## src/rtl/prior_lock_arbiter.sv

```systemverilog
// prior_lock_arbiter: packet arbiter that selects one requester in fixed-priority
// or round-robin mode. Once the head flit of a multi-flit packet is accepted, it
// holds the grant on that requester until the tail flit is accepted.
// Grant is combinational from the request inputs. Lock state and the RR pointer
// are registered.
module prior_lock_arbiter #(
    parameter int N_OF_INPUTS = 2,
    parameter int RR_MODE     = 1,
    parameter int IDX_W       = (N_OF_INPUTS > 1) ? $clog2(N_OF_INPUTS) : 1
) (
    input  logic                   clk,
    input  logic                   rst,
    input  logic [N_OF_INPUTS-1:0] req_i,
    input  logic [N_OF_INPUTS-1:0] tail_i,
    input  logic                   ready_i,
    output logic [N_OF_INPUTS-1:0] grant_o,
    output logic [IDX_W-1:0]       grant_idx_o,
    output logic                   valid_o,
    output logic                   locked_o
);

    localparam logic [IDX_W:0]   N_EXT = N_OF_INPUTS[IDX_W:0];
    localparam logic [IDX_W-1:0] LAST  = IDX_W'(N_OF_INPUTS - 1);

    typedef enum logic {IDLE = 1'b0, LOCKED = 1'b1} state_t;

    state_t                   state, state_nx;
    logic [IDX_W-1:0]         lock_idx, lock_nx;
    logic [IDX_W-1:0]         rr_ptr, ptr_nx;

    logic [IDX_W-1:0]         scan_base;
    logic [N_OF_INPUTS-1:0]   req_rot;
    logic [IDX_W-1:0]         win_off;
    logic [IDX_W:0]           win_sum;
    logic [IDX_W-1:0]         win_idx;
    logic                     win_any;
    logic                     win_tail;
    logic                     own_req;
    logic                     own_tail;
    logic                     g_en;
    logic [IDX_W-1:0]         g_idx;
    logic [N_OF_INPUTS-1:0]   grant_c;

    // Increment an index, wrapping N-1 to 0 so the pointer never reaches N.
    function automatic logic [IDX_W-1:0] wrap_inc(input logic [IDX_W-1:0] x);
        if (x == LAST)
            return '0;
        else
            return x + 1'b1;
    endfunction

    // In fixed mode, the scan always starts at index 0.
    assign scan_base = (RR_MODE != 0) ? rr_ptr : '0;

    // Rotate the requests so that the scan start sits at bit 0.
    always_comb begin
        req_rot = '0;
        for (int i = 0; i < N_OF_INPUTS; i++) begin
            for (int s = 0; s < N_OF_INPUTS; s++) begin
                if (scan_base == IDX_W'(s))
                    req_rot[i] = req_i[(i + s) % N_OF_INPUTS];
            end
        end
    end

    // Find the first set request at or after the scan start and map it back to
    // an absolute index, modulo N.
    always_comb begin
        win_any = |req_i;
        win_off = '0;
        for (int i = N_OF_INPUTS - 1; i >= 0; i--) begin
            if (req_rot[i])
                win_off = IDX_W'(i);
        end
        win_sum = {1'b0, scan_base} + {1'b0, win_off};
        if (win_sum >= N_EXT)
            win_sum = win_sum - N_EXT;
        win_idx = win_sum[IDX_W-1:0];
    end

    // Select the tail flag of the IDLE winner, and the request and tail flags of
    // the lock owner.
    always_comb begin
        win_tail = 1'b0;
        own_req  = 1'b0;
        own_tail = 1'b0;
        for (int i = 0; i < N_OF_INPUTS; i++) begin
            if (win_idx == IDX_W'(i))
                win_tail = tail_i[i];
            if (lock_idx == IDX_W'(i)) begin
                own_req  = req_i[i];
                own_tail = tail_i[i];
            end
        end
    end

    // Register the state, the lock owner and the RR pointer. Reset abandons any
    // packet in flight.
    always_ff @(posedge clk) begin
        if (rst) begin
            state    <= IDLE;
            lock_idx <= '0;
            rr_ptr   <= '0;
        end else begin
            state    <= state_nx;
            lock_idx <= lock_nx;
            rr_ptr   <= ptr_nx;
        end
    end

    // Compute the next state and the grant selection.
    // - IDLE: a head flit without a tail takes the lock.
    // - LOCKED: the tail flit releases the lock.
    always_comb begin
        state_nx = state;
        lock_nx  = lock_idx;
        ptr_nx   = rr_ptr;
        valid_o  = 1'b0;
        g_en     = 1'b0;
        g_idx    = '0;
        case (state)
            IDLE: begin
                g_en    = win_any;
                g_idx   = win_any ? win_idx : '0;
                valid_o = win_any;
                if (win_any && ready_i) begin
                    if (win_tail) begin
                        if (RR_MODE != 0)
                            ptr_nx = wrap_inc(win_idx);
                    end else begin
                        state_nx = LOCKED;
                        lock_nx  = win_idx;
                    end
                end
            end
            LOCKED: begin
                // Hold the grant on the owner even through bubbles.
                g_en    = 1'b1;
                g_idx   = lock_idx;
                valid_o = own_req;
                if (own_req && ready_i && own_tail) begin
                    state_nx = IDLE;
                    if (RR_MODE != 0)
                        ptr_nx = wrap_inc(lock_idx);
                end
            end
            default: state_nx = IDLE;
        endcase
    end

    // Decode the selected index into a one-hot grant.
    always_comb begin
        grant_c = '0;
        for (int i = 0; i < N_OF_INPUTS; i++)
            grant_c[i] = g_en && (g_idx == IDX_W'(i));
    end

    // With a single input, the grant simply mirrors the request.
    generate
        if (N_OF_INPUTS == 1) begin : g_single
            assign grant_o = req_i;
        end else begin : g_multi
            assign grant_o = grant_c;
        end
    endgenerate

    assign grant_idx_o = g_idx;
    assign locked_o    = (state == LOCKED);

endmodule
```

## config.mk

```make
export PLATFORM = asap7
export DESIGN_NAME = prior_lock_arbiter
export DESIGN_NICKNAME = d
export VERILOG_FILES = /design/src/rtl/prior_lock_arbiter.sv
export SDC_FILE = /design/constraint.sdc
export NUM_CORES = 1
export LEC_CHECK = 0
export BUFFER_PORTS_ARGS = -buffer_cell BUFx2_ASAP7_75t_R
export CELL_PAD_IN_SITES_DETAIL_PLACEMENT = 1
export CELL_PAD_IN_SITES_GLOBAL_PLACEMENT = 1
export CORE_AREA = 1.5 1.5 5.6 5.8
export CORNER = BC
export CTS_CLUSTER_DIAMETER = 8
export CTS_CLUSTER_SIZE = 8
export DETAILED_ROUTE_END_ITERATION = 6
export DIE_AREA = 0 0 7.1 7.3
export PLACE_DENSITY = 0.67
export SYNTH_ARGS = -nofsm -noshare
export SYNTH_HDL_FRONTEND = slang
export SYNTH_SLANG_ARGS = --single-unit
```

## constraint.sdc

```tcl
# times in ps, capacitances in fF
create_clock -name clk -period 200 [get_ports clk]
set_input_delay 30 -clock clk [delete_from_list [all_inputs] [get_ports clk]]
set_output_delay 30 -clock clk [all_outputs]
set_load 2 [all_outputs]
```

==> impl_metrics.toml <==
[clock_tree]
cts.reportedPaths.clkPinSlew_ps = 8
clock_path_buffers = 2
cts.repair.resized = 0
htreeDepth = 1
cts_setup_buffers = 0
cts_hold_buf = 0
clk_latency_ps = 25
numCtsBuffers = 3
clock_tree.root_cell = "BUFx2"
cts_sinks = 3
cts_tree = "done"

[synthesis]
syn_inst = 39
yosysTopAreaCell = "DFFHQNx1"
yosys_warnings = 1
synth_area_leaders = "DFFHQNx1 19%, OA211x2 13%, OA21x2 6.7%, AO211x2 5.1%, OAI21x1 5.1%"
synth_compound_area_share_pct = 49.2
ys_ff_latch = 3
synth_comb_area_leader = "compound AO/OA/AOI/OAI gates"
synth.distinct_cells = 23
synth_top_area_share_pct = 19.2
synth_fp_nets = 46
netlist_area_um2 = 4.56
synthAdderAreaFrac_pct = 2.88
synth_xor_area_share_pct = 0
synth-seq-area-share_pct = 19.2
syn-mean-instance-area_um2 = 0.117
synthSimpleGateAreaFrac_pct = 15.3

[timing]
skew_ps = 0.850
setup-tns-final_ps = 0
slew_headroom_pct = 86.2
setup_violations = 0
rsz0062_at_grt = "false"
timing.hold.ws_ps = 14.4
setup_slack_ps = 20.9
period_minus_slack_ps = 179
tightestPinTransition_ps = 44.2
fmax_ghz = 5.58
final_hold_viol_count = 0
slew_violations = 0
fin_crit_sh_pct = 89.6

[min_path]
hold_class = "in -> reg"

[floorplan]
die_w_um = 7.10
ios = 12
die_h_um = 7.30
coreArea_um2 = 16.4
rows = 15
dieArea_um2 = 51.8
initial_core_util_pct = 27.8

[global_route]
grt-ovfl-total = 0
grt_use_total_pct = 2.63
grt_pass1_vias = 394
grt_max_degree = 8
grt_pass1_wl_um = 166

[place]
dp_hpwl_um = 78.8
place_ws_ps = 46.7
portBuffers = 11
place_congestion = 0.462
place_area_um2 = 6.02

[detailed_routing]
wl_um = 96
via_count = 382
vias_per_cell = 4.66
post_drt_wl_per_cell_um = 1.17
antenna_left = 0
dr.pass1.iters = 2
drt_first_iter_violations = 10
drc = 0

[cells_and_area]
fin_area_um2 = 6.31
drive_above_1_share_pct = 63.5
synthToLayoutAreaGrowth_pct = 38.3
num_antenna_cells = 0
multiInputGateArea_um2 = 3.08
regArea_um2 = 0.875
fillers = 115
final_core_util_pct = 38.5
mostFrequentLayoutCells = "15 x BUFx2, 5 x OA211x2, 4 x INVx1, 3 x OA21x2, 3 x DFFHQNx1"
nets = 60
final_common_cell = "BUFx2"

[flow_run]
cap_violations = 0

[setup_path]
start_kind = "register"
critical_path.slowest_cell = "DFFHQNx1"
crit_chain = "INVx2 -> OA211x2 -> AOI21x1 -> BUFx2"
cp-end-kind = "output port"
required_ps = 170
path_buf_inv = 2
worstSetupPathType = "reg -> out"
critPathMaxFanout = 7
critPathMaxStageDelay_ps = 49
critPathTopFamily = "flip-flops"
arrival_ps = 149

[power]
p_leak_nw = 3.36
p_per_area_mw_per_mm2 = 16600
max-vdd-ir-drop_mv = 3.23

[run_status]
status = "finished clean"
[cell usage after synthesis]
master and n:
AND3x1 2, NAND2x1 1, OR3x1 1, AO21x1 2, AOI21x1 1, AO211x2 1
INVx1 4, AND2x2 1, OA21x2 3, BUFx6f 1, AO22x2 1, BUFx2 1
OA211x2 5, MAJx2 1, OAI22x1 1, INVx5 1, AOI221x1 1, OAI21x1 2
NOR2x1 1, DFFHQNx1 3, AO21x2 1, INVx2 2, OR2x2 2
[sequential cells by signal, indices dropped and copies added, names as in the netlist]
| name | flops |
|---|---|
| lock_idx | 1 |
| locked_o | 1 |
| rr_ptr | 1 |
[metal layers]
metal	up-vias	routed length, um	track usage [%]
M7	-	0	0
M4	8	10	2.03
M2	190	39	4.83
M5	0	6	1.78
M3	19	40	4.48
M6	0	0	0
M1	165	-	-
[where the power goes]
group	leakage, nW	switching (mW)	internal, mW	total (mW)
clock network	0.174	0.0124	0.0261	0.0385
logic	2.70	0.0177	0.0194	0.0371
registers	0.490	0.00317	0.0259	0.0291
[per-stage QoR]
step / std cells / total power, mW
2_1_floorplan: 39 / 0.0581
3_3_place_gp: 78 / 0.0672
3_5_place_dp: 78 / 0.0671
4_1_cts: 82 / 0.106
5_1_grt: 82 / 0.110
6_report: 82 / 0.105
[area by class of cell]
| class | instances | share of cell area, % |
|---|---|---|
| Clock buffer | 4 | 4.62 |
| Inverter | 7 | 6.24 |
| Multi-Input combinational cell | 27 | 48.7 |
| Sequential cell | 3 | 13.9 |
| Tap cell | 30 | 13.9 |
| Timing Repair Buffer | 11 | 12.7 |
[kinds of logic after synthesis]
| logic type | Yosys count |
|---|---|
| buffers and inverters | 9 |
| adder cells (fa/ha/maj) | 1 |
| flip-flops | 3 |
| AND/OR/NAND/NOR | 8 |
| AO/OA/AOI/OAI | 18 |
[path summary, 6_finish.rpt]
path	endpoint	slack, ps	cells past startpoint	from
min reg2reg	locked_o	57	2	locked_o
max	valid_o	21	4	locked_o
min	lock_idx	14	2	rst
max reg2reg	rr_ptr	49	5	lock_idx
Note: power is estimated with default switching activity, not from simulation.
